The PDK used here is ASAP7 with modified .lib files: the timing, capacitance and power values were changed, while the .lef, .gds and wire RC files are unchanged. All results below are for the modified .lib, and differ from what the original PDK gives.

$ cat src/rtl/sha_nonce_scheduler.sv
// sha_nonce_scheduler: sequences one sha_hasher pipeline per work unit.
// Latches a unit, streams one nonce per cycle, drains, and queues hits.
// Ports: CLK/RST (sync, active-high); work_* valid/ready work intake;
//   abort cancels the unit; h_* drive the hasher, h_valid/h_time_in/
//   h_nonce_in are its results; res_* pop the hit FIFO head;
//   busy/done/overflow are status.
// Optional: define TIME_ROLL_EN to re-sweep the range with time+1,
//   up to ROLL_MAX times per unit, before draining.
module sha_nonce_scheduler #(
  parameter int PIPE_DEPTH = 64,
  parameter int RES_DEPTH  = 4,
  parameter int ROLL_MAX   = 15
) (
  input  logic         CLK,
  input  logic         RST,
  input  logic         work_valid,
  output logic         work_ready,
  input  logic [255:0] work_digest_initial,
  input  logic [255:0] work_digest_in,
  input  logic [31:0]  work_merkle,
  input  logic [31:0]  work_time,
  input  logic [31:0]  work_target,
  input  logic [31:0]  work_nonce_start,
  input  logic [31:0]  work_nonce_end,
  input  logic         abort,
  output logic         h_write_en,
  output logic [255:0] h_digest_initial,
  output logic [255:0] h_digest_in,
  output logic [31:0]  h_merkle,
  output logic [31:0]  h_time,
  output logic [31:0]  h_target,
  output logic [31:0]  h_nonce,
  input  logic         h_valid,
  input  logic [31:0]  h_time_in,
  input  logic [31:0]  h_nonce_in,
  output logic         res_valid,
  input  logic         res_ready,
  output logic [31:0]  res_time,
  output logic [31:0]  res_nonce,
  output logic         busy,
  output logic         done,
  output logic         overflow
);

  localparam logic [1:0] S_IDLE  = 2'd0;
  localparam logic [1:0] S_RUN   = 2'd1;
  localparam logic [1:0] S_DRAIN = 2'd2;

  localparam int CW = $clog2(PIPE_DEPTH + 1);
  localparam int AW = $clog2(RES_DEPTH);
  localparam int RW = $clog2(ROLL_MAX + 2);
`ifdef TIME_ROLL_EN
  localparam int ROLLS = ROLL_MAX;
`else
  localparam int ROLLS = 0;
`endif

  // Counter holds drain cycles left after the current one, so the
  // final drain cycle (cnt==0) lands PIPE_DEPTH cycles after the last
  // issue, i.e. on the cycle the last result leaves the hasher.
  localparam logic [CW-1:0] DRAIN_LOAD = CW'(PIPE_DEPTH - 1);

  logic [1:0]    state;
  logic [CW-1:0] cnt;
  logic          discard;
  logic [31:0]   nonce_start;
  logic [31:0]   nonce_end;
  logic [RW-1:0] roll_cnt;

  logic is_idle, is_run, is_drain;
  logic last_drain, accept, abort_go;
  logic run_step, drain_step;
  logic at_end, roll_ok;

  assign is_idle    = (state == S_IDLE);
  assign is_run     = (state == S_RUN);
  assign is_drain   = (state == S_DRAIN);
  assign last_drain = is_drain && (cnt == '0);

  // The final drain cycle already reports ready, so a new unit can be
  // taken there without an idle bubble (unless abort restarts a drain).
  assign work_ready = is_idle || (last_drain && !abort);
  assign accept     = work_valid && work_ready;
  assign abort_go   = abort && (is_run || is_drain);
  assign run_step   = is_run && !abort;
  assign drain_step = is_drain && !abort && !accept;

  assign at_end  = (h_nonce == nonce_end);
  assign roll_ok = (roll_cnt != RW'(ROLLS));

  assign h_write_en = is_run;
  assign busy       = !is_idle;
  assign done       = last_drain && !discard && !abort;

  always_ff @(posedge CLK) begin
    if (RST) begin
      state            <= S_IDLE;
      cnt              <= '0;
      discard          <= 1'b0;
      nonce_start      <= '0;
      nonce_end        <= '0;
      roll_cnt         <= '0;
      h_digest_initial <= '0;
      h_digest_in      <= '0;
      h_merkle         <= '0;
      h_time           <= '0;
      h_target         <= '0;
      h_nonce          <= '0;
    end else begin
      unique case (1'b1)
        accept: begin
          state            <= S_RUN;
          cnt              <= '0;
          discard          <= 1'b0;
          roll_cnt         <= '0;
          nonce_start      <= work_nonce_start;
          nonce_end        <= work_nonce_end;
          h_digest_initial <= work_digest_initial;
          h_digest_in      <= work_digest_in;
          h_merkle         <= work_merkle;
          h_time           <= work_time;
          h_target         <= work_target;
          h_nonce          <= work_nonce_start;
        end
        abort_go: begin
          state   <= S_DRAIN;
          discard <= 1'b1;
          cnt     <= DRAIN_LOAD;
        end
        run_step: begin
          if (!at_end) begin
            h_nonce <= h_nonce + 32'd1;
          end else if (roll_ok) begin
            h_nonce  <= nonce_start;
            h_time   <= h_time + 32'd1;
            roll_cnt <= roll_cnt + RW'(1);
          end else begin
            state <= S_DRAIN;
            cnt   <= DRAIN_LOAD;
          end
        end
        drain_step: begin
          if (cnt == '0) begin
            state   <= S_IDLE;
            discard <= 1'b0;
          end else begin
            cnt <= cnt - CW'(1);
          end
        end
        default: ;
      endcase
    end
  end

  logic [63:0]   mem [RES_DEPTH];
  logic [AW-1:0] rd_ptr;
  logic [AW-1:0] wr_ptr;
  logic [AW:0]   count;
  logic          full, hit, push, pop;

  assign res_valid = (count != '0);
  assign full      = (count == (AW+1)'(RES_DEPTH));
  assign pop       = res_valid && res_ready;
  assign hit       = h_valid && !discard;
  // A pop in the same cycle frees the slot for a push into a full FIFO.
  assign push      = hit && (!full || pop);

  assign res_time  = res_valid ? mem[rd_ptr][63:32] : 32'd0;
  assign res_nonce = res_valid ? mem[rd_ptr][31:0]  : 32'd0;

  always_ff @(posedge CLK) begin
    if (push) begin
      mem[wr_ptr] <= {h_time_in, h_nonce_in};
    end
  end

  always_ff @(posedge CLK) begin
    if (RST) begin
      rd_ptr   <= '0;
      wr_ptr   <= '0;
      count    <= '0;
      overflow <= 1'b0;
    end else begin
      if (push) begin
        wr_ptr <= wr_ptr + AW'(1);
      end
      if (pop) begin
        rd_ptr <= rd_ptr + AW'(1);
      end
      count <= count + (AW+1)'(push) - (AW+1)'(pop);
      if (hit && !push) begin
        overflow <= 1'b1;
      end
    end
  end

endmodule

$ cat config.mk
export PLATFORM = asap7
export DESIGN_NAME = sha_nonce_scheduler
export DESIGN_NICKNAME = d
export VERILOG_FILES = /design/src/rtl/sha_nonce_scheduler.sv
export SDC_FILE = /design/constraint.sdc
export NUM_CORES = 2
export LEC_CHECK = 0
export BC_NLDM_LIB_FILES = /design/modified/asap7sc7p5t_AO_RVT_FF_nldm_211120.lib /design/modified/asap7sc7p5t_INVBUF_RVT_FF_nldm_220122.lib /design/modified/asap7sc7p5t_OA_RVT_FF_nldm_211120.lib /design/modified/asap7sc7p5t_SIMPLE_RVT_FF_nldm_211120.lib /design/modified/asap7sc7p5t_SEQ_RVT_FF_nldm_220123.lib
export BUFFER_PORTS_ARGS = -buffer_cell BUFx2_ASAP7_75t_R
export CAP_MARGIN = 5
export CORE_AREA = 1 1 48.1 48.3
export CORNER = BC
export CTS_CLUSTER_SIZE = 40
export DETAILED_ROUTE_END_ITERATION = 7
export DIE_AREA = 0 0 49.1 49.3
export SLEW_MARGIN = 20
export SYNTH_ARGS = -nofsm -noshare
export SYNTH_HDL_FRONTEND = slang
export SYNTH_SLANG_ARGS = --single-unit
export TNS_END_PERCENT = 30
$ cat constraint.sdc
# times in ps, capacitances in fF
create_clock -name CLK -period 412 [get_ports CLK]
set_input_delay 82.4 -clock CLK [delete_from_list [all_inputs] [get_ports CLK]]
set_output_delay 82.4 -clock CLK [all_outputs]
set_load 0.5 [all_outputs]
$ cat asap7_excerpts/config.mk
# Excerpt of asap7/config.mk
# A value set with ?= is a default, which the design's own settings replace.
export DONT_USE_CELLS          = *x1p*_ASAP7* *xp*_ASAP7*
export DONT_USE_CELLS          += SDF* ICG*
export MIN_ROUTING_LAYER       ?= M2
export MIN_CLK_ROUTING_LAYER   ?= M4
export MAX_ROUTING_LAYER       ?= M7
$ cat asap7_excerpts/tech.lef
# Excerpt of asap7/lef/asap7_tech_1x_201209.lef
LAYER M1
  TYPE ROUTING ;
  DIRECTION VERTICAL ;
  PITCH 0.036 ;
  WIDTH 0.018 ;
END M1
LAYER M2
  TYPE ROUTING ;
  DIRECTION HORIZONTAL ;
  WIDTH 0.018 ;
  PITCH 0.045 0.036 ;
END M2
LAYER M3
  TYPE ROUTING ;
  DIRECTION VERTICAL ;
  PITCH 0.036 ;
  WIDTH 0.018 ;
END M3
LAYER M4
  TYPE ROUTING ;
  DIRECTION HORIZONTAL ;
  PITCH 0.048 ;
  WIDTH 0.024 ;
END M4
LAYER M5
  TYPE ROUTING ;
  DIRECTION VERTICAL ;
  PITCH 0.048 ;
  WIDTH 0.024 ;
END M5
LAYER M6
  TYPE ROUTING ;
  DIRECTION HORIZONTAL ;
  PITCH 0.064 ;
  WIDTH 0.032 ;
END M6
LAYER M7
  TYPE ROUTING ;
  DIRECTION VERTICAL ;
  PITCH 0.064 ;
  WIDTH 0.032 ;
  TYPE ROUTING ;
  DIRECTION VERTICAL ;
END M7
# Excerpt of asap7/lef/asap7sc7p5t_28_R_1x_220121a.lef
SITE asap7sc7p5t
  CLASS CORE ;
  SIZE 0.054 BY 0.270 ;
END asap7sc7p5t
$ cat asap7_excerpts/setRC.tcl
# Excerpt of asap7/setRC.tcl
# Resistance in kohm and capacitance in fF, per um of wire. Final timing uses extracted values instead.
set_layer_rc -layer M2 -resistance 4.62311E-02 -capacitance 1.84542E-01
set_layer_rc -layer M3 -resistance 3.63251E-02 -capacitance 1.53955E-01
set_layer_rc -layer M4 -resistance 2.03083E-02 -capacitance 1.89434E-01
set_layer_rc -layer M5 -resistance 1.93005E-02 -capacitance 1.71593E-01
set_layer_rc -layer M6 -resistance 1.18619E-02 -capacitance 1.76146E-01
set_layer_rc -layer M7 -resistance 1.25311E-02 -capacitance 1.47030E-01
set_wire_rc -signal -resistance 3.23151E-02 -capacitance 1.73323E-01
set_wire_rc -clock -resistance 5.13971E-02 -capacitance 1.44549E-01
$ cat asap7_excerpts/modified/cells.lib
/* modified .lib (not the original values) */
/* Excerpt of the modified library that the flow read. It holds, for a selection of cell families,
   the type with the most instances after synthesis. Some cells of the worst setup path after layout
   are included. Some of that path's arcs have their delay table, with only the index points near
   the path's slews and loads. The other tables are samples, cut to their first index points. All
   files have the units and conditions of the first. Everything else is left out. */
/* /design/modified/asap7sc7p5t_AO_RVT_FF_nldm_211120.lib (modified) */
library (asap7sc7p5t_AO_RVT_FF_nldm_211120) {
  delay_model : table_lookup;
  capacitive_load_unit (1,ff);
  leakage_power_unit : "1pW";
  time_unit : "1ps";
  voltage_unit : "1V";
  nom_voltage : 0.77;
  lu_table_template (delay_template_7x7_x1) {
    variable_1 : input_net_transition;
    variable_2 : total_output_net_capacitance;
  }
  cell (AO21x1_ASAP7_75t_R) {
    area : 0.08748;
    leakage_power () {
      value : 63.9718;
    }
    pin (Y) {
      direction : output;
      function : "(A1 * A2) + (B)";
      timing () {
        related_pin : "A1";
        timing_sense : positive_unate;
        timing_type : combinational;
        cell_rise (delay_template_7x7_x1) {
          index_1 ("5, 10");
          index_2 ("0.72, 1.44");
          values ( \
            "20.058, 23.7582", \
            "21.4862, 25.1925" \
          );
        }
      }
    }
    pin (A1) {
      direction : input;
      capacitance : 0.700609;
      rise_capacitance : 0.700609;
      fall_capacitance : 0.691105;
    }
    pin (A2) {
      direction : input;
      capacitance : 0.716615;
      rise_capacitance : 0.716615;
      fall_capacitance : 0.716421;
    }
    pin (B) {
      direction : input;
      capacitance : 0.716943;
      rise_capacitance : 0.708304;
      fall_capacitance : 0.716943;
    }
  }
}
/* /design/modified/asap7sc7p5t_INVBUF_RVT_FF_nldm_220122.lib (modified) */
library (asap7sc7p5t_INVBUF_RVT_FF_nldm_211120) {
  lu_table_template (delay_template_7x7_x1) {
    variable_1 : input_net_transition;
    variable_2 : total_output_net_capacitance;
  }
  cell (BUFx12f_ASAP7_75t_R) {
    area : 0.26244;
    pin (Y) {
      direction : output;
      function : "A";
      timing () {
        related_pin : "A";
        timing_sense : positive_unate;
        timing_type : combinational;
        cell_fall (delay_template_7x7_x1) {
          index_1 ("40, 80");
          index_2 ("11.52, 23.04, 46.08");
          values ( \
            "37.1528, 42.0664, 50.5749", \
            "47.2136, 52.4015, 61.166" \
          );
        }
      }
    }
    pin (A) {
      direction : input;
      capacitance : 2.99201;
      rise_capacitance : 2.99201;
      fall_capacitance : 2.98645;
    }
  }
  cell (BUFx2_ASAP7_75t_R) {
    area : 0.0729;
    leakage_power () {
      value : 93.9369;
    }
    pin (Y) {
      direction : output;
      function : "A";
      timing () {
        related_pin : "A";
        timing_sense : positive_unate;
        timing_type : combinational;
        cell_fall (delay_template_7x7_x1) {
          index_1 ("10, 20");
          index_2 ("1.44, 2.88");
          values ( \
            "24.2031, 27.7646", \
            "29.2353, 32.8108" \
          );
        }
      }
    }
    pin (A) {
      direction : input;
      capacitance : 0.663598;
      rise_capacitance : 0.663598;
      fall_capacitance : 0.663212;
    }
  }
  cell (BUFx6f_ASAP7_75t_R) {
    area : 0.1458;
    pin (Y) {
      direction : output;
      function : "A";
      timing () {
        related_pin : "A";
        timing_sense : positive_unate;
        timing_type : combinational;
        cell_fall (delay_template_7x7_x1) {
          index_1 ("40, 80");
          index_2 ("5.76, 11.52, 23.04");
          values ( \
            "36.3699, 40.9359, 48.9118", \
            "46.5826, 51.4931, 59.7481" \
          );
        }
      }
    }
    pin (A) {
      direction : input;
      capacitance : 1.53313;
      rise_capacitance : 1.53313;
      fall_capacitance : 1.52906;
    }
  }
  cell (INVx1_ASAP7_75t_R) {
    area : 0.04374;
    leakage_power () {
      value : 35.5517;
    }
    pin (Y) {
      direction : output;
      function : "!A";
      timing () {
        related_pin : "A";
        timing_sense : negative_unate;
        timing_type : combinational;
        cell_rise (delay_template_7x7_x1) {
          index_1 ("5, 10, 20");
          index_2 ("0.72, 1.44");
          values ( \
            "7.46469, 10.303", \
            "9.58895, 12.72", \
            "12.5952, 16.7542" \
          );
        }
      }
    }
    pin (A) {
      direction : input;
      capacitance : 0.656367;
      rise_capacitance : 0.656331;
      fall_capacitance : 0.656367;
    }
  }
}
/* /design/modified/asap7sc7p5t_OA_RVT_FF_nldm_211120.lib (modified) */
library (asap7sc7p5t_OA_RVT_FF_nldm_211120) {
  lu_table_template (delay_template_7x7_x1) {
    variable_1 : input_net_transition;
    variable_2 : total_output_net_capacitance;
  }
  power_lut_template (power_template_7x7_x1) {
    variable_1 : input_transition_time;
    variable_2 : total_output_net_capacitance;
  }
  cell (OA211x2_ASAP7_75t_R) {
    area : 0.11664;
    leakage_power () {
      value : 140.634;
    }
    pin (Y) {
      direction : output;
      function : "(A1 * B * C) + (A2 * B * C)";
      timing () {
        related_pin : "A2";
        timing_sense : positive_unate;
        timing_type : combinational;
        cell_fall (delay_template_7x7_x1) {
          index_1 ("20, 40");
          index_2 ("1.44, 2.88");
          values ( \
            "43.1191, 47.633", \
            "52.2528, 56.7298" \
          );
        }
      }
      internal_power () {
        related_pin : "C";
        when : "(!A1 * A2 * B)";
        rise_power (power_template_7x7_x1) {
          index_1 ("5, 10, 20");
          index_2 ("1.44, 2.88, 5.76");
          values ( \
            "0.229777, 0.235784, 0.24503", \
            "0.227647, 0.23345, 0.242775", \
            "0.225002, 0.229905, 0.232764" \
          );
        }
      }
    }
    pin (A1) {
      direction : input;
      capacitance : 0.692692;
      rise_capacitance : 0.686898;
      fall_capacitance : 0.692692;
    }
    pin (A2) {
      direction : input;
      capacitance : 0.730136;
      rise_capacitance : 0.729686;
      fall_capacitance : 0.730136;
    }
    pin (B) {
      direction : input;
      capacitance : 0.559382;
      rise_capacitance : 0.559382;
      fall_capacitance : 0.550772;
    }
    pin (C) {
      direction : input;
      capacitance : 0.572494;
      rise_capacitance : 0.572494;
      fall_capacitance : 0.562102;
    }
  }
  cell (OA21x2_ASAP7_75t_R) {
    area : 0.10206;
    pin (Y) {
      direction : output;
      function : "(A1 * B) + (A2 * B)";
      timing () {
        related_pin : "A1";
        timing_sense : positive_unate;
        timing_type : combinational;
        cell_fall (delay_template_7x7_x1) {
          index_1 ("5, 10, 20, 40");
          index_2 ("1.44, 2.88");
          values ( \
            "27.5219, 31.5485", \
            "29.2501, 33.2685", \
            "32.8126, 36.8186", \
            "38.4441, 42.5801" \
          );
        }
      }
    }
    pin (A1) {
      direction : input;
      capacitance : 0.791497;
      rise_capacitance : 0.780954;
      fall_capacitance : 0.791497;
    }
    pin (A2) {
      direction : input;
      capacitance : 0.830067;
      rise_capacitance : 0.830067;
      fall_capacitance : 0.829979;
    }
    pin (B) {
      direction : input;
      capacitance : 0.814491;
      rise_capacitance : 0.814491;
      fall_capacitance : 0.805443;
    }
  }
}
/* /design/modified/asap7sc7p5t_SIMPLE_RVT_FF_nldm_211120.lib (modified) */
library (asap7sc7p5t_SIMPLE_RVT_FF_nldm_250407) {
  lu_table_template (delay_template_7x7) {
    variable_1 : input_net_transition;
    variable_2 : total_output_net_capacitance;
  }
  power_lut_template (power_template_7x7) {
    variable_1 : input_transition_time;
    variable_2 : total_output_net_capacitance;
  }
  cell (AND2x2_ASAP7_75t_R) {
    area : 0.08748;
    cell_leakage_power : 61.231;
    leakage_power () {
      value : 61.231;
    }
    pin (Y) {
      direction : output;
      function : "(A * B)";
      timing () {
        related_pin : "A";
        timing_sense : positive_unate;
        timing_type : combinational;
        cell_rise (delay_template_7x7) {
          index_1 ("5, 10, 20");
          index_2 ("1.44, 2.88");
          values ( \
            "13.0472, 15.2813", \
            "13.9181, 16.15", \
            "15.4723, 17.7161" \
          );
        }
      }
    }
    pin (A) {
      direction : input;
      capacitance : 0.639046;
      rise_capacitance : 0.639046;
      fall_capacitance : 0.626287;
    }
    pin (B) {
      direction : input;
      capacitance : 0.652022;
      rise_capacitance : 0.651037;
      fall_capacitance : 0.652022;
    }
  }
  cell (FAx1_ASAP7_75t_R) {
    area : 0.20412;
    cell_leakage_power : 110.527;
    leakage_power () {
      value : 110.527;
    }
    pin (CON) {
      direction : output;
      function : "(!A * !B) + (!A * !CI) + (!B * !CI)";
      timing () {
        related_pin : "A";
        timing_sense : negative_unate;
        timing_type : combinational;
        cell_rise (delay_template_7x7) {
          index_1 ("5, 10");
          index_2 ("0.72, 1.44");
          values ( \
            "16.7149, 21.2129", \
            "18.3265, 22.8397" \
          );
        }
      }
    }
    pin (SN) {
      direction : output;
      function : "(A * B * !CI) + (A * !B * CI) + (!A * B * CI) + (!A * !B * !CI)";
    }
    pin (A) {
      direction : input;
      capacitance : 2.41107;
      rise_capacitance : 2.41107;
      fall_capacitance : 2.40885;
    }
    pin (B) {
      direction : input;
      capacitance : 2.64554;
      rise_capacitance : 2.64168;
      fall_capacitance : 2.64554;
    }
    pin (CI) {
      direction : input;
      capacitance : 1.94852;
      rise_capacitance : 1.94587;
      fall_capacitance : 1.94852;
    }
  }
  cell (NAND2x1_ASAP7_75t_R) {
    area : 0.08748;
    cell_leakage_power : 73.0228;
    leakage_power () {
      value : 73.0228;
    }
    pin (Y) {
      direction : output;
      function : "(!A) + (!B)";
      timing () {
        related_pin : "A";
        timing_sense : negative_unate;
        timing_type : combinational;
        cell_rise (delay_template_7x7) {
          index_1 ("5, 10, 20");
          index_2 ("0.72, 1.44, 2.88");
          values ( \
            "8.37534, 10.5378, 14.7412", \
            "10.1455, 12.3209, 16.5529", \
            "13.2778, 15.8662, 20.2651" \
          );
        }
      }
    }
    pin (A) {
      direction : input;
      capacitance : 1.06819;
      rise_capacitance : 1.06819;
      fall_capacitance : 1.03486;
    }
    pin (B) {
      direction : input;
      capacitance : 1.06974;
      rise_capacitance : 1.06815;
      fall_capacitance : 1.06974;
    }
  }
  cell (NOR2x1_ASAP7_75t_R) {
    area : 0.08748;
    cell_leakage_power : 51.3776;
    leakage_power () {
      value : 51.3776;
    }
    pin (Y) {
      direction : output;
      function : "(!A * !B)";
      timing () {
        related_pin : "A";
        timing_sense : negative_unate;
        timing_type : combinational;
        cell_rise (delay_template_7x7) {
          index_1 ("5, 10");
          index_2 ("0.72, 1.44, 2.88");
          values ( \
            "6.24663, 7.9858, 11.3874", \
            "7.36866, 9.16334, 12.5819" \
          );
        }
      }
    }
    pin (A) {
      direction : input;
      capacitance : 1.20928;
      rise_capacitance : 1.16855;
      fall_capacitance : 1.20928;
    }
    pin (B) {
      direction : input;
      capacitance : 1.22565;
      rise_capacitance : 1.22565;
      fall_capacitance : 1.22348;
    }
  }
  cell (OR3x1_ASAP7_75t_R) {
    area : 0.08748;
    cell_leakage_power : 74.2628;
    leakage_power () {
      value : 74.2628;
    }
    pin (Y) {
      direction : output;
      function : "(A) + (B) + (C)";
      timing () {
        related_pin : "A";
        timing_sense : positive_unate;
        timing_type : combinational;
        cell_rise (delay_template_7x7) {
          index_1 ("5, 10, 20");
          index_2 ("0.72, 1.44, 2.88");
          values ( \
            "11.7829, 14.238, 18.8396", \
            "13.4428, 15.901, 20.5115", \
            "15.71, 18.2036, 22.8772" \
          );
        }
      }
      internal_power () {
        related_pin : "C";
        rise_power (power_template_7x7) {
          index_1 ("5, 10, 20");
          index_2 ("0.72, 1.44");
          values ( \
            "0.504099, 0.520595", \
            "0.49155, 0.504667", \
            "0.479778, 0.491508" \
          );
        }
      }
    }
    pin (A) {
      direction : input;
      capacitance : 0.777897;
      rise_capacitance : 0.777897;
      fall_capacitance : 0.776436;
    }
    pin (B) {
      direction : input;
      capacitance : 0.729693;
      rise_capacitance : 0.715737;
      fall_capacitance : 0.729693;
    }
    pin (C) {
      direction : input;
      capacitance : 0.769059;
      rise_capacitance : 0.753464;
      fall_capacitance : 0.769059;
    }
  }
  cell (XNOR2x2_ASAP7_75t_R) {
    area : 0.16038;
    cell_leakage_power : 94.1626;
    leakage_power () {
      value : 94.1626;
    }
    pin (Y) {
      direction : output;
      function : "(A * B) + (!A * !B)";
      timing () {
        related_pin : "A";
        timing_sense : non_unate;
        timing_type : combinational;
        cell_rise (delay_template_7x7) {
          index_1 ("5, 10, 20");
          index_2 ("1.44, 2.88");
          values ( \
            "22.3941, 24.8429", \
            "23.642, 26.0966", \
            "25.8259, 28.2774" \
          );
        }
      }
    }
    pin (A) {
      direction : input;
      capacitance : 1.34198;
      rise_capacitance : 1.33403;
      fall_capacitance : 1.34198;
    }
    pin (B) {
      direction : input;
      capacitance : 1.25778;
      rise_capacitance : 1.25778;
      fall_capacitance : 1.13859;
    }
  }
}
/* /design/modified/asap7sc7p5t_SEQ_RVT_FF_nldm_220123.lib (modified) */
library (asap7sc7p5t_SEQ_RVT_FF_nldm_220123) {
  lu_table_template (delay_template_7x7) {
    variable_1 : input_net_transition;
    variable_2 : total_output_net_capacitance;
  }
  power_lut_template (passive_power_template_7x1) {
    variable_1 : input_transition_time;
  }
  cell (DFFHQNx1_ASAP7_75t_R) {
    area : 0.2916;
    leakage_power () {
      value : 125.079;
    }
    pin (QN) {
      direction : output;
      function : "IQN";
    }
    pin (CLK) {
      direction : input;
      capacitance : 0.579431;
      rise_capacitance : 0.574368;
      fall_capacitance : 0.579431;
      internal_power () {
        when : "(!D * !QN)";
        fall_power (passive_power_template_7x1) {
          index_1 ("5, 10");
          values ( \
            "1.08761, 1.07883" \
          );
        }
      }
    }
    pin (D) {
      direction : input;
      capacitance : 0.689698;
      rise_capacitance : 0.689698;
      fall_capacitance : 0.687374;
    }
    ff (IQN,IQNN) {
      clocked_on : "CLK";
      next_state : "!D";
    }
  }
  cell (DFFHQNx3_ASAP7_75t_R) {
    area : 0.32076;
    pin (QN) {
      direction : output;
      function : "IQN";
      timing () {
        related_pin : "CLK";
        timing_sense : non_unate;
        timing_type : rising_edge;
        cell_fall (delay_template_7x7) {
          index_1 ("10, 20, 40, 80");
          index_2 ("2.88, 5.76, 11.52");
          values ( \
            "76.1123, 84.1176, 96.6435", \
            "80.2338, 88.2409, 100.769", \
            "86.1482, 94.1463, 106.676", \
            "93.9425, 101.944, 114.479" \
          );
        }
      }
    }
    pin (CLK) {
      direction : input;
      capacitance : 0.579613;
      rise_capacitance : 0.574993;
      fall_capacitance : 0.579613;
    }
    pin (D) {
      direction : input;
      capacitance : 0.690022;
      rise_capacitance : 0.690022;
      fall_capacitance : 0.687663;
    }
    ff (IQN,IQNN) {
      clocked_on : "CLK";
      next_state : "!D";
    }
  }
}
(results with the modified .lib)
Word level (Yosys, flattened, before mapping)

Memories as Yosys holds them, arrays and structs flattened. A register that Yosys moved wholly into a read port is not among the register bits.
Index checks and enable logic that the tools add are counted.

Input port bits: 742
Memories kept: 1
RAM bits: 256
Bits in registers: 727
Output and inout port bits: 710
Logic and storage cells: 94

$add $sub $neg: 8
Equal/unequal tests: 10
Reduce and logical (&&, ||, !) cells: 34
Muxes and demuxes: 25

Memory list:

| memory | words | bits a word | read ports | clocked after Yosys merged registers in | wr ports | RTL line | RTL |
|---|---|---|---|---|---|---|---|
| mem    | 4     | 64          | 1          | 1                                       | 1        | 155      | `logic [63:0] mem [RES_DEPTH];` |

Operators with widths:

| cell                                                                    | number |
|---|---|
| 32-bit two-way mux                                                      | 6 |
| 32-bit one-hot mux with 2 select lines                                  | 2 |
| 32-bit by 1-bit adder with 32-bit output, second input constant         | 2 |
| 32-bit == test                                                          | 1 |
| 7-bit one-hot mux with 4 select lines                                   | 1 |
| 7-bit two-way mux                                                       | 3 |
| 1-bit logical AND                                                       | 13 |
| 2-bit two-way mux                                                       | 5 |
| 5-bit two-way mux                                                       | 2 |
| 5-bit one-hot mux with 2 select lines                                   | 1 |
| 2-bit one-hot mux with 4 select lines                                   | 1 |
| 4-bit AND reduction                                                     | 2 |
| 7-bit zero test                                                         | 1 |
| 7-bit by 1-bit subtractor with 7-bit output, second input constant      | 1 |
| 1-bit zero test                                                         | 6 |
| 2-bit by 1-bit inequality test with 1-bit output, second input constant | 3 |
| 3-bit nonzero test                                                      | 2 |
| 5-bit by 1-bit adder with 5-bit output, second input constant           | 1 |
| 5-bit nonzero test                                                      | 1 |
| 2-bit by 1-bit adder with 2-bit output, second input constant           | 2 |
| 2-bit inequality test, second input constant                            | 2 |
| 2-bit AND reduction                                                     | 2 |
| 4-bit nonzero test                                                      | 1 |
| 3-bit by 1-bit adder with 3-bit output                                  | 1 |
| other kinds (11)                                                        | 15 |

Logic depth before layout (Yosys ltp)

Depth after elaboration: 9
Mapped depth: 10
Depth with buffers taken out: 9

Worst setup path before layout

Ideal clock, no wire load.

Path kind: flip-flop to flip-flop
From: register h_nonce[0]
To: register h_nonce[9]
Path buffers: 2
Cell stages (with the launch flop): 10
Data required time: 394.1 ps
Period minus slack after synthesis: 386.8 ps
Library setup time: 17.9 ps
Data arrival time: 368.9 ps
Slack: 25.2 ps
Cell sequence: DFFHQNx1 > XOR2x2 > AO221x1 > OR4x1 > NOR2x2 > BUFx6f > AO31x2 > AOI21x1 > BUFx6f > AO32x1

Word-level cells in the longest chain between the ends: 3
Elaborated cells between the ends (all ways): 6
Those cells by class: add/sub: 1; eq/ne: 2; mux: 2; reduce/logical: 1

RTL lines:

| item                                                                                   | RTL line | RTL |
|---|---|---|
| from (decl)                                                                            | 32       | `output logic [31:0] h_nonce,` |
| from (signal assigned)                                                                 | 123      | `h_nonce <= work_nonce_start;` |
| from (signal assigned)                                                                 | 132      | `h_nonce <= h_nonce + 32'd1;` |
| from (signal assigned)                                                                 | 134      | `h_nonce <= nonce_start;` |
| 32-bit by 1-bit adder with 32-bit output or 32-bit == test (tied branches)             | 132, 88  |  |
| 32-bit two-way mux or 3-bit by 2-bit inequality test with 1-bit output (tied branches) | --       |  |
| 32-bit one-hot mux with 2 select lines or 2-bit AND reduction (tied branches)          | --       |  |

Parallel ways exist; a longest one is shown, timed or not.
A chain may end at the register's enable or synchronous reset.

Cells and area after synthesis, for the excerpt's cell types

Cells by type:

| cell type        | number | total area (um^2) |
|---|---|---|
| DFFHQNx1         | 985    | 287.226 |
| INVx1            | 801    | 35.036 |
| OA211x2          | 784    | 91.446 |
| OR3x1            | 632    | 55.287 |
| BUFx2            | 423    | 30.837 |
| AO21x1           | 313    | 27.381 |
| NOR2x1           | 300    | 26.244 |
| NAND2x1          | 222    | 19.421 |
| OA21x2           | 96     | 9.798 |
| XNOR2x2          | 39     | 6.255 |
| AND2x2           | 27     | 2.362 |
| BUFx6f           | 5      | 0.729 |
| FAx1             | 1      | 0.204 |
| other types (25) | 281    | 32.251 |
| all cells        | 4909   | 624.476 |

Cell delays on the worst setup path of the routed design

Extracted parasitics: loads include the wires, and delays are computed at the effective capacitance, not at the whole load.

Path kind: flip-flop to output port
Launch clock arrival: 132.4 ps

Arcs:

| cell type | pins    | edge in and out | wire delay to the input (ps) | slew at the input (ps) | fanout | output load (fF) | arc delay (ps) |
|---|---|---|---|---|---|---|---|
| DFFHQNx3  | CLK->QN | rise->fall      | 0.0                          | 23.3                   | 3      | 6.30             | 90.2 |
| BUFx12f   | A->Y    | fall->fall      | 0.4                          | 43.2                   | 9      | 25.05            | 39.8 |
| BUFx6f    | A->Y    | fall->fall      | 10.7                         | 44.0                   | 11     | 10.60            | 40.9 |
| OA211x2   | A2->Y   | fall->fall      | 0.8                          | 23.0                   | 1      | 0.83             | 42.6 |
| OA21x2    | A1->Y   | fall->fall      | 0.0                          | 16.2                   | 1      | 2.83             | 34.9 |
| BUFx2     | A->Y    | fall->fall      | 1.0                          | 19.6                   | 1      | 0.72             | 27.2 |

Data arrival time: 421.0 ps
Data required time: 329.6 ps
Slack: -91.4 ps

(results with the modified .lib)
==> reports/metrics.cfg <==
[global_routing]
grt_pass1_wl_um=35590
grt_usage=0.1225
grt_max_degree=67
grt_overflow_total=0
grt_pass1_vias=52700

[logic_synthesis]
yosys-top-cells-area=DFFHQNx1 46%, OA211x2 15%, OR3x1 8.9%
syn_area_um2=624.5
ys_seq_elements=985
synth_fp_nets=5652
yosysTopAreaCell=DFFHQNx1
synth-seq-area-share=0.4599
synth_top_cell_area_share=0.4599
async_reset_ff_frac=0
synth-main-ff-cell=DFFHQNx1
synth_cells=4909
yosys-top-cells-count=985 x DFFHQNx1, 801 x INVx1, 784 x OA211x2
yosys_warnings=1
synth.most_common_cell=DFFHQNx1
avgSynthCellArea_um2=0.1272
yosys.cell_types.count=38

[timing]
tightest_slew_ps=219.1
max_freq_ghz=1.987
grt_setup_unrepaired=yes
min_period_ps=503.4
maxSlewViolCount=0
setup_ws_ps=-91.38
slew_headroom=0.3153
fin_crit_sh=1.222
final-setup-viol-count=66
final_hold_viol_count=0
hold_slack_ps=5.019
finalClockSkew_ps=16.65

[setup_path]
critPathSlowestCell=DFFHQNx3
max_stage_delay_ps=90
cp_max_fo=11
cp.required_ps=330
timing.rr.start=h_nonce[19]
path_cells=BUFx12f -> BUFx6f -> OA211x2 -> OA21x2 -> BUFx2
endpoint_kind=primary output
crit_type=reg2out
r2r_cells=7
start_kind=register
arrival_ps=421

[drt]
firstDrtPassIters=5
m3_length_um=11410
wl_m2_um=8769
ant_nets=0
drcViolationCount=0
via_count=61230
post_drt_wl_per_cell_um=3.143
vias_per_cell=7.321
drt-initial-drc-count=1430
drt_wl_total_um=26290
highest_layer=M7
dr_wl_m4_um=4358

[power]
leakage_nw=585.5
power-per-cell-area_mw_per_mm2=18770
max-vdd-ir-drop_uv=7698

[layout]
drive_gt1_frac=0.5665
multiInputGateArea_um2=270.7
fillers=10080
fin_cells=8364
finish.utilization=0.4033
seq_area_um2=287.3
antennaDiodeCount=0
finalNetCount=8629
area_delta_synth_final_pct=42.72

[floorplanning]
die_h_um=49.30
die_w_um=49.10
io_pins=1452
start_util=0.2826
die_area_mm2=0.002421
num_rows=174
coreArea_mm2=0.002210

[clock_network]
numCtsBuffers=50
clk_pin_slew_ps=24
clk_latency_ps=138
clock-root-buffer=BUFx16f
h-tree-depth=2
cts_tree=done
clock_path_buffers=3
clock-sinks=985

[min_path]
whs_path_depth=4
worstHoldStart=work_time[8]
hold_path_class=in2reg

[status]
status=finished, violations left
violations=negative setup slack

[run]
max_cap_viol_count=0

[placement]
dp_hpwl_um=19830
io_buffers=1451
gp_congestion=0.6652
dp_cells=6559

-- power breakdown --
group	switching (mW)	internal, mW	total [mW]
Sequential	0.538	7.37	7.91
Combinational	2.21	3.09	5.30
Clock	1.52	2.00	3.52
-- critical path, delay by kind of cell, from the launching register on --
family	cells	cell delay, ps
compound gates	2	78
flops	1	90
buf+inv	3	108
-- cell usage in the layout (no fill, tap or decap), types with 12 or more instances in the layout --
cell      instances
OA21x2           96
OR2x2            51
OA211x2         784
BUFx24           46
XOR2x2           18
NAND2x1         222
NOR2x1          299
XNOR2x2          39
BUFx3           107
AND3x1           18
AO221x1          24
INVx1           806
AOI21x1          20
DFFHQNx1        980
BUFx12f          12
BUFx2          3132
BUFx6f          107
OR4x1            26
OAI21x1          18
OR3x1           631
AND2x2           25
AO21x1          313
AO32x1           53
-- metrics by stage --
stage               worst slack [ps]  setup TNS (ps)  area (um^2)  power [mW]
CTS                           -108.7           -6627        862.9       16.60
global route                  -106.7           -6488        891.2       17.09
detailed placement             10.84               0        734.7       12.73
finish                        -91.38           -5342        891.2       16.72
global placement               11.41               0        734.7       12.71
floorplan                      25.16               0        624.5       11.52
-- cell type report --
| class | instances | area share |
|---|---|---|
| inverters | 804 | 0.03959 |
| clock buffers | 63 | 0.02722 |
| repair buffers | 3362 | 0.2883 |
| flip-flops and latches | 985 | 0.3224 |
| clock inverters | 31 | 0.004499 |
| multi-input cells | 2683 | 0.3037 |
| well taps | 436 | 0.01427 |
-- flip-flops by register name, indices dropped and copies added, names as in the netlist, 7 cells and up, named ones only --
signal            cells
h_time               32
h_target             32
h_digest_in         256
h_digest_initial    256
h_merkle             32
nonce_start          32
h_nonce              32
mem                 256
cnt                   7
nonce_end            32
-- routing by layer --
layer  vias up  GRT usage
M1       22510          -
M2       32330     0.2480
M3        5337     0.2237
M4        1030    0.08587
M5          18    0.04834
M6           8   0.002775
M7           -          0
-- what timing repair did --
item	CTS	global route
setup buffers	3	0
endpoints found under the hold margin	965	278
hold buffers	1333	368
cloned	1	6
setup endpoints to repair	70	91
resized for setup	65	22
pin swaps	57	37
-- logic make-up (layout without fill, tap and decap cells) --
kind of cell,count (synthesis),in the layout,synth area share
buf+inv,1241,4260,0.1082
compound gates,1324,1324,0.2329
fa+ha+maj,1,1,0.0003269
xor+xnor,57,57,0.01464
simple gates,1301,1301,0.1840
flops,985,985,0.4599
-- worst paths after layout --
kind | to | slack, ps
max | res_time[17] | -91
min | h_time[8] | 5
max reg2reg | h_nonce[4] | 3
min reg2reg | register | 52
Note: power is estimated with default switching activity, not from simulation.
